--- config.mk ---
export PLATFORM = ihp-sg13g2
export DESIGN_NAME = multi_bit_sync_filter
export DESIGN_NICKNAME = d
export VERILOG_FILES = /design/src/rtl/multi_bit_sync_filter.sv
export SDC_FILE = /design/constraint.sdc
export NUM_CORES = 1
export LEC_CHECK = 0
export BUFFER_PORTS_ARGS = -buffer_cell sg13g2_buf_2
export CAP_MARGIN = 0
export CORE_AREA = 25 25 88 91
export DETAILED_ROUTE_END_ITERATION = 8
export DIE_AREA = 0 0 113 116
export PLACE_DENSITY = 0.63
export SETUP_SLACK_MARGIN = 0.2
export SLEW_MARGIN = 25
export SYNTH_ARGS = -nofsm -noshare
export SYNTH_HDL_FRONTEND = slang
export SYNTH_SLANG_ARGS = --single-unit
--- constraint.sdc ---
create_clock -name clk_i -period 1.5 [get_ports clk_i]
set_input_delay 0.225 -clock clk_i [delete_from_list [all_inputs] [get_ports clk_i]]
set_output_delay 0.225 -clock clk_i [all_outputs]
set_load 0.03 [all_outputs]
--- src/rtl/multi_bit_sync_filter.sv ---
// Multi-channel synchroniser with per-channel debounce filter and optional
// rise/fall/change event outputs (enabled by MULTI_BIT_SYNC_EVENT_EN).
module multi_bit_sync_filter #(
  parameter int NUM_STG  = 2,
  parameter int WIDTH    = 4,
  parameter int FILT_LEN = 3
) (
  input  logic             clk_i,
  input  logic             rst_i,
  input  logic [WIDTH-1:0] async_i,
  output logic [WIDTH-1:0] sync_o,
  output logic [WIDTH-1:0] rise_o,
  output logic [WIDTH-1:0] fall_o,
  output logic             chg_o
);

  localparam int CNT_W = (FILT_LEN > 1) ? $clog2(FILT_LEN) : 1;
  localparam logic [CNT_W-1:0] CNT_LAST = CNT_W'(FILT_LEN - 1);

  logic [WIDTH-1:0] event_any;

  for (genvar gi = 0; gi < WIDTH; gi++) begin : g_chan
    logic [NUM_STG-1:0] chain_q;
    logic [CNT_W-1:0]   cnt_q, cnt_d;
    logic               level_q, level_d;
    logic               s;

    always_ff @(posedge clk_i or posedge rst_i) begin
      if (rst_i) chain_q <= '0;
      else       chain_q <= {chain_q[NUM_STG-2:0], async_i[gi]};
    end

    assign s = chain_q[NUM_STG-1];

    // Any agreeing cycle restarts the count; only an unbroken run commits.
    always_comb begin
      cnt_d   = '0;
      level_d = level_q;
      if (s != level_q) begin
        if (cnt_q == CNT_LAST) level_d = s;
        else                   cnt_d   = cnt_q + CNT_W'(1);
      end
    end

    always_ff @(posedge clk_i or posedge rst_i) begin
      if (rst_i) begin
        cnt_q   <= '0;
        level_q <= 1'b0;
      end else begin
        cnt_q   <= cnt_d;
        level_q <= level_d;
      end
    end

    assign sync_o[gi] = level_q;

`ifdef MULTI_BIT_SYNC_EVENT_EN
    logic rise_q, fall_q;

    // Registered alongside level so the pulse lines up with the new sync value.
    always_ff @(posedge clk_i or posedge rst_i) begin
      if (rst_i) begin
        rise_q <= 1'b0;
        fall_q <= 1'b0;
      end else begin
        rise_q <= level_d & ~level_q;
        fall_q <= ~level_d & level_q;
      end
    end

    assign rise_o[gi]    = rise_q;
    assign fall_o[gi]    = fall_q;
    assign event_any[gi] = rise_q | fall_q;
`else
    assign rise_o[gi]    = 1'b0;
    assign fall_o[gi]    = 1'b0;
    assign event_any[gi] = 1'b0;
`endif
  end

`ifdef MULTI_BIT_SYNC_EVENT_EN
  logic chg_q;

  always_ff @(posedge clk_i or posedge rst_i) begin
    if (rst_i) chg_q <= 1'b0;
    else       chg_q <= |event_any;
  end

  assign chg_o = chg_q;
`else
  logic unused_events;
  assign unused_events = |event_any;
  assign chg_o = 1'b0;
`endif

endmodule
* Yosys cells after proc, flatten, opt, wreduce, memory -nomap -nowiden *
Index checks and enable logic that the tools add are counted.

word-level totals
  flip-flop bits (word level) = 20
  bits of input ports = 6
  word-level logic and storage cells = 36

cells by class
  add/sub/neg operators = 4
  equality and inequality tests = 8
  multiplexer cells = 8
  reduce and logical (&&, ||, !) cells = 4

operator list
  cell                                                            count
  2-bit two-way mux                                               8
  2-bit by 1-bit adder with 2-bit output (second input constant)  4
  2-bit equality test (second input constant)                     4
  2-bit AND reduction                                             4
  1-bit != test                                                   4

* Depth between registers and ports, before layout *
Gate-level depths: netlist of run 1.

  depth in word-level cells = 3
  mapped depth = 2

* Worst setup path before layout of run 1 *
No wires, ideal clock.

  kind = flip-flop to output port
  start point = reg g_chan[0].level_q
  end point = out sync_o[0]
  arrival = 0.323 ns
  slack = 0.952 ns
  cell stages (with the launch flop) = 2
  cell sequence = dfrbpq_1 buf_1

RTL lines
  what                    line  RTL
  from (decl)             25    logic level_q, level_d;
  from (signal assigned)  51    level_q <= level_d;
  to (decl)               11    output logic [WIDTH-1:0] sync_o,

No word-level cell between the ends.

* Worst setup path in the final report of run 1 *
  start point = reg g_chan[3].level_q
  end point = out sync_o[3]

RTL lines
  what                    line
  from (decl)             25
  from (signal assigned)  51

No word-level cell between the ends.

==> run summary, run 1 <==
CTS tree = done
Die Y = 116 microns
Core area = 4010 sq um
Synthesized area per cell = 22.8 sq um
Share of cells above drive strength 1 = 20.0%
Max-fanout violation count = 0
Resize count post-CTS = 0
Worst Hold Class = in2reg
TNS Setup = 0 ns
CTS Sinks = 20
Fmax achieved = 1.34 GHz
Final hold vios = 0
Final WL = 1.61 mm
Clk_skew = 0.00674 ns
Post-CTS Setup Bufs = 0
First-pass GRT wire length = 2.45 mm
Hold buffer count at cts = 0
Tapcell count = 0
Final Wtd Congestion = 0.498
Register-to-Register Path Depth = 2
Final Max Slew Viols = 0
Cell taking the most area after synthesis = dfrbpq_1
Post-synthesis cell count = 59
IO Count = 19
Multi-input gate area = 240 sq um
Starting Density = 33.6%
Commonest cells after routing, fill and taps aside = dfrbpq_1 (20), buf_2 (14), tielo (9)
Drt via density = 4.80
Cell family with most CP delay = flip-flops
Worst r2r src = g_chan[2].cnt_q[0]$_DFF_PP0_
Largest cells by area after synthesis = dfrbpq_1 (73%), buf_1 (7.0%), mux2_1 (5.4%)
Mapped cell area = 1350 sq um
Largest net degree at the start of global routing = 9
Die footprint = 13,100 sq um
Maximum capacitance violations = 0
Pwr Density = 966 nW/um^2
Worst setup margin = 0.755 ns
DRT iter0 DRCs = 11
Setup crit start kind = flip-flop
WP buf/inv = 1
Port buffer count = 9
Antenna diodes = 0
CP Data Arrival Time = 0.52 ns
GR Overflow Total = 0
Row cnt = 17
Seq/Total Area, Yosys = 72.7%
Drt wl/cell = 23.0 microns
Total power = 1.40 mW
R2R Path End = g_chan[2].level_q$_DFFE_PP0P_
Clk buf depth = 2
R2R Setup Slk = 0.95 ns
Maximum VDD drop = 1490 uV
Clock Latency Late Sink = 0.18 ns
Clk slew on worst S/H paths = 0.06 ns
Max-slew headroom = 91.8%
Worst slew pin tran = 0.206 ns
Critical path class = reg2out
H-tree lvl count = 2
Status = complete, no violations
Final Instance Area = 1450 sq um
Synth warn = 1
CP peak stage delay = 0.21 ns
RSZ-0062 raised after global routing = no
Crit path depth = 1
Area after DPL = 1410 sq um
Yosys reg bits = 20
Residual DRC = 0
Area delta synth->final = 7.81%
Crit. Startpoint = g_chan[3].level_q$_DFFE_PP0P_
Routed vias = 336
Post-layout min period = 0.745 ns
Crit path cell chain = buf_2
Hpwl dp = 1.32 mm
Required @ worst endpoint = 1.27 ns
Most common cell after layout, fill and taps aside = dfrbpq_1
Critical path capture point type = output port
Critical Path End = sync_o[3]
Storage element area = 980 sq um
CTS root buf = buf_2
Critical path peak fanout = 3
Part of the cycle the worst path needs = 49.7%
Leak pwr = 166 nW
Fin nets = 78
Worst path slowest cell = dfrbpq_1
Netlist cell types = 8
Synth top area share = 72.7%
Detailed Routing Iterations Pass 1 = 2
Chip Width = 113 microns
Post-route ant nets = 0
Initial antenna violation count = 0
Fillers = 252
Vias in the first global route = 413
Total track usage = 1.81%
Cts bufs inserted = 5
Hold slack = 0.135 ns
Final setup viols = 0
DP Worst Slack = 0.686 ns
==> cells by family after synthesis <==
logic type,Yosys count,synth area share [%]
other cells,1,0.538
flops,20,72.7
buf+inv,18,9.02
xor+xnor,4,4.31
mux,4,5.38
simple gates,12,8.08
==> Yosys cell counts <==
library cell,instances
nor3_1,8
xnor2_1,4
mux2_1,4
nand2b_1,4
dfrbpq_1,20
inv_1,5
buf_1,13
tielo,1
==> power breakdown <==
part | internal, mW | switching (mW)
sequential | 0.919 | 0.0632
clock | 0.0661 | 0.0964
combinational | 0.129 | 0.131
==> metal layers <==
metal   routed length, microns  GRT usage, %  vias to the layer above
Metal5                       0             0                        -
Metal4                       0             0                        0
Metal2                     685          3.23                      132
Metal3                     926          3.89                        0
Metal1                       -             -                      204
==> final cells by class <==
cell class              count  area share (%)
flip-flops and latches     20            67.4
tie cells                   9            4.49
inverters                   5            1.87
clock buffers               5            3.12
repair buffers             11            6.62
multi-input cells          20            16.5
==> flip-flops by register name, indices dropped and copies added, names as in the netlist <==
register,cells
g_chan.cnt_q,8
g_chan.level_q,4
g_chan.chain_q,8
==> stage by stage <==
stage | cells | utilization, %
final | 70 | 36.2
after global routing | 70 | 36.2
after CTS | 70 | 36.2
after detailed placement | 65 | 35.1
after global placement | 65 | 35.1
after floorplan | 67 | -
==> worst min path at each step <==
stage | start | endpoint | slack [ns] | cells after the start
finish | async_i[1] | g_chan[1].chain_q[0]$_DFF_PP0_ | 0.13 | 1
CTS | async_i[3] | g_chan[3].chain_q[0]$_DFF_PP0_ | 0.13 | 1
global route | async_i[3] | g_chan[3].chain_q[0]$_DFF_PP0_ | 0.11 | 1
detailed placement | g_chan[1].chain_q[0]$_DFF_PP0_ | g_chan[1].chain_q[1]$_DFF_PP0_ | 0.18 | 0
global placement | g_chan[3].chain_q[0]$_DFF_PP0_ | g_chan[3].chain_q[1]$_DFF_PP0_ | 0.19 | 0
floorplan | g_chan[0].chain_q[0]$_DFF_PP0_ | g_chan[0].chain_q[1]$_DFF_PP0_ | 0.18 | 0
No activity file was read; power rests on OpenSTA's default activity.
==> run 2, diff against run 1 <==
==> constraint.sdc (replaced) <==
create_clock -name clk_i -period 0.8 [get_ports clk_i]
set_input_delay 0.12 -clock clk_i [delete_from_list [all_inputs] [get_ports clk_i]]
set_output_delay 0.12 -clock clk_i [all_outputs]
set_load 0.03 [all_outputs]
==> run 2 against run 1 <==
Against the previous run:
- global-route usage increased by 0.30 points
- final area increased by 12%
- wire length increased by 6.8%
- setup slack got worse by 0.58 ns
- cell count increased by 8.6%
- critical path depth increased by 2
- die area unchanged
- first-iteration DRC count increased by 36%
- sequential share of layout area decreased by 6.9 points
- count of clock-buffer cells in the layout unchanged
- register-to-register slack got worse by 0.78 ns
- critical endpoint is now g_chan[0].cnt_q[0]$_DFF_PP0_
==> run summary, run 2 (synthesized netlist as in run 1, its figures left out) <==
Setup crit start kind = flip-flop
Commonest cells after routing, fill and taps aside = dfrbpq_1 (16), buf_2 (13), tielo (9)
Post-Place Cells = 65
Final setup viols = 0
Row cnt = 17
GR Overflow Total = 0
Post-route ant nets = 0
DP Worst Slack = 0.236 ns
CTS Sinks = 20
Clk buf depth = 2
Worst r2r src = g_chan[0].level_q$_DFFE_PP0P_
Status = complete, no violations
Worst setup margin = 0.174 ns
DRT iter0 DRCs = 15
Largest net degree at the start of global routing = 9
RSZ-0062 raised after global routing = yes
Clk_skew = 0.00116 ns
H-tree lvl count = 2
Drt via density = 4.88
Biggest registers after layout = g_chan.chain_q: 8 flops, g_chan.cnt_q: 8 flops, g_chan.level_q: 4 flops
Starting Density = 33.6%
Final hold vios = 0
Register-to-Register Path Depth = 3
Cell family with most CP delay = flip-flops
Critical path capture point type = flip-flop
CTS root buf = buf_2
Drt wl/cell = 22.6 microns
Pwr Density = 1760 nW/um^2
Final Wtd Congestion = 0.482
Worst slew pin tran = 0.148 ns
Die Y = 116 microns
Die footprint = 13,100 sq um
Fin nets = 84
Most common cell after layout, fill and taps aside = dfrbpq_1
Fillers = 251
TNS Setup = 0 ns
WP buf/inv = 1
Vias in the first global route = 431
Fmax achieved = 1.60 GHz
Critical path class = reg2reg
Chip Width = 113 microns
Required @ worst endpoint = 0.86 ns
Crit path cell chain = buf_2 -> xnor2_1 -> nor3_2
Antenna diodes = 0
Crit. Startpoint = g_chan[0].level_q$_DFFE_PP0P_
Tapcell count = 0
Non-Filler Instances = 76
CP Data Arrival Time = 0.68 ns
Area delta synth->final = 21.0%
Final WL = 1.72 mm
Initial antenna violation count = 0
CP peak stage delay = 0.19 ns
CTS tree = done
Routed vias = 371
Critical path peak fanout = 2
Total track usage = 2.11%
Residual DRC = 0
Clk slew on worst S/H paths = 0.05 ns
Detailed Routing Iterations Pass 1 = 2
Clock Latency Late Sink = 0.18 ns
Max-slew headroom = 94.1%
IO Count = 19
Port buffer count = 9
Final Max Slew Viols = 0
Maximum capacitance violations = 0
Maximum VDD drop = 4930 uV
R2R Path End = g_chan[0].cnt_q[0]$_DFF_PP0_
Max-fanout violation count = 0
Cts bufs inserted = 5
Part of the cycle the worst path needs = 78.2%
Leak pwr = 156 nW
R2R Setup Slk = 0.17 ns
Worst Hold Class = in2async
Core area = 4010 sq um
First-pass GRT wire length = 2.72 mm
Worst path slowest cell = dfrbpq_2
Post-layout min period = 0.626 ns
Total power = 2.87 mW
Share of cells above drive strength 1 = 36.8%
-- run 2: changes by cell type in the layout (fill, tap and decap cells not counted), sizes merged --
cell	before	now
dlygate4sd3	0	4
buf	16	18
-- run 2: timing repair --
item	in CTS	in global routing
resized for setup	10	7
hold buffers	0	4
endpoints found under the hold margin	0	4
setup endpoints to repair	4	10
pin swaps	0	3
setup buffers	2	0
-- run 2: routing by layer --
metal / vias to the layer above / track usage (%) / wire length, microns
Metal1: 218 / - / -
Metal2: 153 / 4.57 / 889
Metal3: 0 / 3.89 / 832
Metal4: 0 / 0 / 0
Metal5: - / 0 / 0
-- run 2: how the worst max path moves through the flow --
| stage | depth (start not counted) | end | slack, ns |
|---|---|---|---|
| 6_report | 3 | g_chan[0].cnt_q[0]$_DFF_PP0_ | 0.17 |
| 5_1_grt | 3 | g_chan[0].cnt_q[0]$_DFF_PP0_ | 0.13 |
| 4_1_cts | 1 | sync_o[0] | 0.18 |
| 3_5_place_dp | 3 | g_chan[0].level_q$_DFFE_PP0P_ | 0.24 |
| 3_3_place_gp | 3 | g_chan[1].level_q$_DFFE_PP0P_ | 0.25 |
| 2_1_floorplan | 2 | g_chan[0].level_q$_DFFE_PP0P_ | 0.29 |
-- run 2: worst reg2reg max path, stage delays in order (launching register included) --
cell,delay [ns]
dfrbpq_2,0.19
buf_2,0.08
xnor2_1,0.13
nor3_2,0.10
-- run 2: cell type report --
| type | instances | area [sq um] | area share [%] |
|---|---|---|---|
| clock buffer | 5 | 45.4 | 2.78 |
| inverter | 5 | 29.0 | 1.78 |
| timing repair buffer | 17 | 221 | 13.6 |
| multi-input combinational | 20 | 283 | 17.4 |
| tie | 9 | 65.3 | 4.00 |
| sequential | 20 | 987 | 60.5 |
-- run 2: where the power goes --
| group | switching, mW | internal (mW) | total, mW |
|---|---|---|---|
| Sequential | 0.135 | 1.74 | 1.88 |
| Clock | 0.185 | 0.124 | 0.309 |
| Combinational | 0.296 | 0.385 | 0.681 |
| Total | 0.616 | 2.25 | 2.87 |
-- run 2: through the flow --
stage / util, % / hold WS [ns] / instance area, sq um
3_3_place_gp: 35.2 / 0.185 / 1410
2_1_floorplan: - / 0.152 / 1410
6_report: 40.7 / 0.178 / 1630
3_5_place_dp: 35.2 / 0.184 / 1410
4_1_cts: 37.9 / 0.0111 / 1520
5_1_grt: 40.7 / 0.161 / 1630
==> run 3, diff against run 2 <==
--- a/config.mk
+++ b/config.mk
@@ -5,12 +5,13 @@
 export SDC_FILE = /design/constraint.sdc
 export NUM_CORES = 1
 export LEC_CHECK = 0
+export ABC_AREA = 1
 export BUFFER_PORTS_ARGS = -buffer_cell sg13g2_buf_2
 export CAP_MARGIN = 0
 export CORE_AREA = 25 25 88 91
 export DETAILED_ROUTE_END_ITERATION = 8
 export DIE_AREA = 0 0 113 116
-export PLACE_DENSITY = 0.63
+export PLACE_DENSITY = 0.65
 export SETUP_SLACK_MARGIN = 0.2
 export SLEW_MARGIN = 25
 export SYNTH_ARGS = -nofsm -noshare
==> run 3 against run 2 <==
Against the previous run:
- non-clock buffer count is 2 higher
- largest cell class unchanged
- cell count rose by 24%
- combinational power increased by 12%
- hold slack improved by 0.017 ns
- register-to-register slack better by 0.03 ns
==> run summary, run 3 <==
CTS root buf = buf_2
Maximum capacitance violations = 0
Cell family with most CP delay = flip-flops
Antenna diodes = 0
CP peak stage delay = 0.21 ns
Synthesized area per cell = 19.2 sq um
Maximum VDD drop = 16,300 uV
Critical path capture point type = output port
CTS tree = done
Fmax achieved = 1.68 GHz
Worst path slowest cell = dfrbpq_2
Clock Latency Late Sink = 0.19 ns
Cts bufs inserted = 5
Die Y = 116 microns
Status = complete, no violations
Metal3 Wirelength = 796 microns
Hold slack = 0.195 ns
Hpwl dp = 1.47 mm
Post-synthesis cell count = 75
Final WL = 1.90 mm
Post-route ant nets = 0
Post-layout min period = 0.595 ns
Seq/Total Area, Yosys = 67.9%
Critical path peak fanout = 2
Largest cells by area after synthesis = dfrbpq_1 (68%), buf_1 (6.5%), nor2_1 (6.0%)
Initial antenna violation count = 0
Detailed Routing Iterations Pass 1 = 2
Critical path class = reg2out
Post-synth top cells = dfrbpq_1 (20), buf_1 (13), nor2_1 (12), nand2_1 (8), inv_1 (5)
Part of the cycle the worst path needs = 74.4%
Clk slew on worst S/H paths = 0.06 ns
Largest net degree at the start of global routing = 9
Non-Filler Instances = 94
TNS Setup = 0 ns
RSZ-0062 raised after global routing = yes
Routed vias = 436
H-tree lvl count = 2
Commonest cells after routing, fill and taps aside = dfrbpq_1 (16), buf_2 (12), nor2_1 (11)
Fin nets = 102
Drt wl/cell = 20.2 microns
Area delta synth->final = 20.6%
Required @ worst endpoint = 0.68 ns
Top Metal Used = Metal3
Final Max Slew Viols = 0
Cell taking the most area after synthesis = dfrbpq_1
Mapped cell area = 1440 sq um
Chip Width = 113 microns
Most common cell after layout, fill and taps aside = dfrbpq_1
Clk_skew = 0.00442 ns
Biggest registers after layout = g_chan.chain_q: 8 flops, g_chan.cnt_q: 8 flops, g_chan.level_q: 4 flops
Clk buf depth = 2
Core area = 4010 sq um
CTS Sinks = 20
Share of cells above drive strength 1 = 34.0%
WP buf/inv = 1
Pwr Density = 1690 nW/um^2
Worst Hold Class = reg2reg
R2R Setup Slk = 0.21 ns
IO Count = 19
Residual DRC = 0
Final Wtd Congestion = 0.472
Final setup viols = 0
Core Util, Final = 43.4%
Fillers = 239
Metal4 WL = 0 microns
Max-slew headroom = 95.2%
Setup crit start kind = flip-flop
Total track usage = 2.25%
First-pass GRT wire length = 2.98 mm
Vias in the first global route = 445
Drt via density = 4.64
Crit path cell chain = buf_8
Port buffer count = 9
DRT iter0 DRCs = 24
CP Data Arrival Time = 0.47 ns
Total power = 2.94 mW
Synth warn = 1
Synth top area share = 67.9%
Post-Place Cells = 81
Netlist cell types = 10
Tapcell count = 0
Yosys reg bits = 20
Wl on Metal2 = 1.10 mm
Starting Density = 36.0%
Die footprint = 13,100 sq um
Final hold vios = 0
Synth Flop Type = dfrbpq_1
Leak pwr = 153 nW
Count leader, synth = dfrbpq_1
Max-fanout violation count = 0
Row cnt = 17
Worst slew pin tran = 0.121 ns
GR Overflow Total = 0
## run 3: cell count changes in the layout (fill, tap and decap cells not counted), moves of 3 or more
cell      previous run  this run
nor2_1               0        11
nand2_1              0         8
a21oi_1              0         4
inv_2                1         5
mux2_1               4         0
nand2b_1             4         0
buf_8                2         5
## run 3: layout make-up
cell class | instances | area, sq um | area share (%)
Sequential cell | 20 | 987 | 56.7
Multi-Input combinational cell | 32 | 308 | 17.7
Timing Repair Buffer | 19 | 276 | 15.8
Tie cell | 9 | 65.3 | 3.75
Inverter | 9 | 58.1 | 3.34
Clock buffer | 5 | 45.4 | 2.61
## run 3: worst paths after layout
check | start | depth (start not counted) | endpoint
min | g_chan[3].chain_q[0]$_DFF_PP0_ | 0 | g_chan[3].chain_q[1]$_DFF_PP0_
min reg2reg | g_chan[3].chain_q[0]$_DFF_PP0_ | 0 | g_chan[3].chain_q[1]$_DFF_PP0_
max | g_chan[0].level_q$_DFFE_PP0P_ | 1 | sync_o[0]
max in group asynchronous | rst_i | 3 | g_chan[0].chain_q[0]$_DFF_PP0_
max reg2reg | g_chan[0].level_q$_DFFE_PP0P_ | 3 | g_chan[0].cnt_q[1]$_DFF_PP0_
min in group asynchronous | rst_i | 2 | g_chan[0].level_q$_DFFE_PP0P_
## run 3: metal layers
layer / vias to the layer above / global-route usage, %
Metal1: 261 / -
Metal3: 0 / 3.61
Metal5: - / 0
Metal4: 0 / 0
Metal2: 175 / 5.59
## run 3: timing repair
action	in CTS	in global routing
gates resized for setup	12	3
endpoints found under the setup margin	4	12
endpoints found under the hold margin	0	4
hold buffers	0	4
pin swaps	0	2
setup buffers	4	0
## run 3: logic make-up after synthesis
| family | count (synthesis) | synth area share [%] |
|---|---|---|
| compound gates | 4 | 2.52 |
| xor+xnor | 4 | 4.03 |
| flops | 20 | 67.9 |
| buf+inv | 22 | 10.4 |
| other cells | 1 | 0.503 |
| simple gates | 24 | 14.6 |
## run 3: report_power, final
group / internal (mW) / switching, mW
Sequential: 1.74 / 0.129
Combinational: 0.380 / 0.379
Clock: 0.124 / 0.191
Total: 2.24 / 0.699
## run 3: through the flow
step / setup slack (ns) / cell area (sq um)
detailed placement: 0.234 / 1530
global placement: 0.245 / 1530
CTS: 0.195 / 1670
floorplan: 0.349 / 1500
global route: 0.158 / 1740
finish: 0.205 / 1740
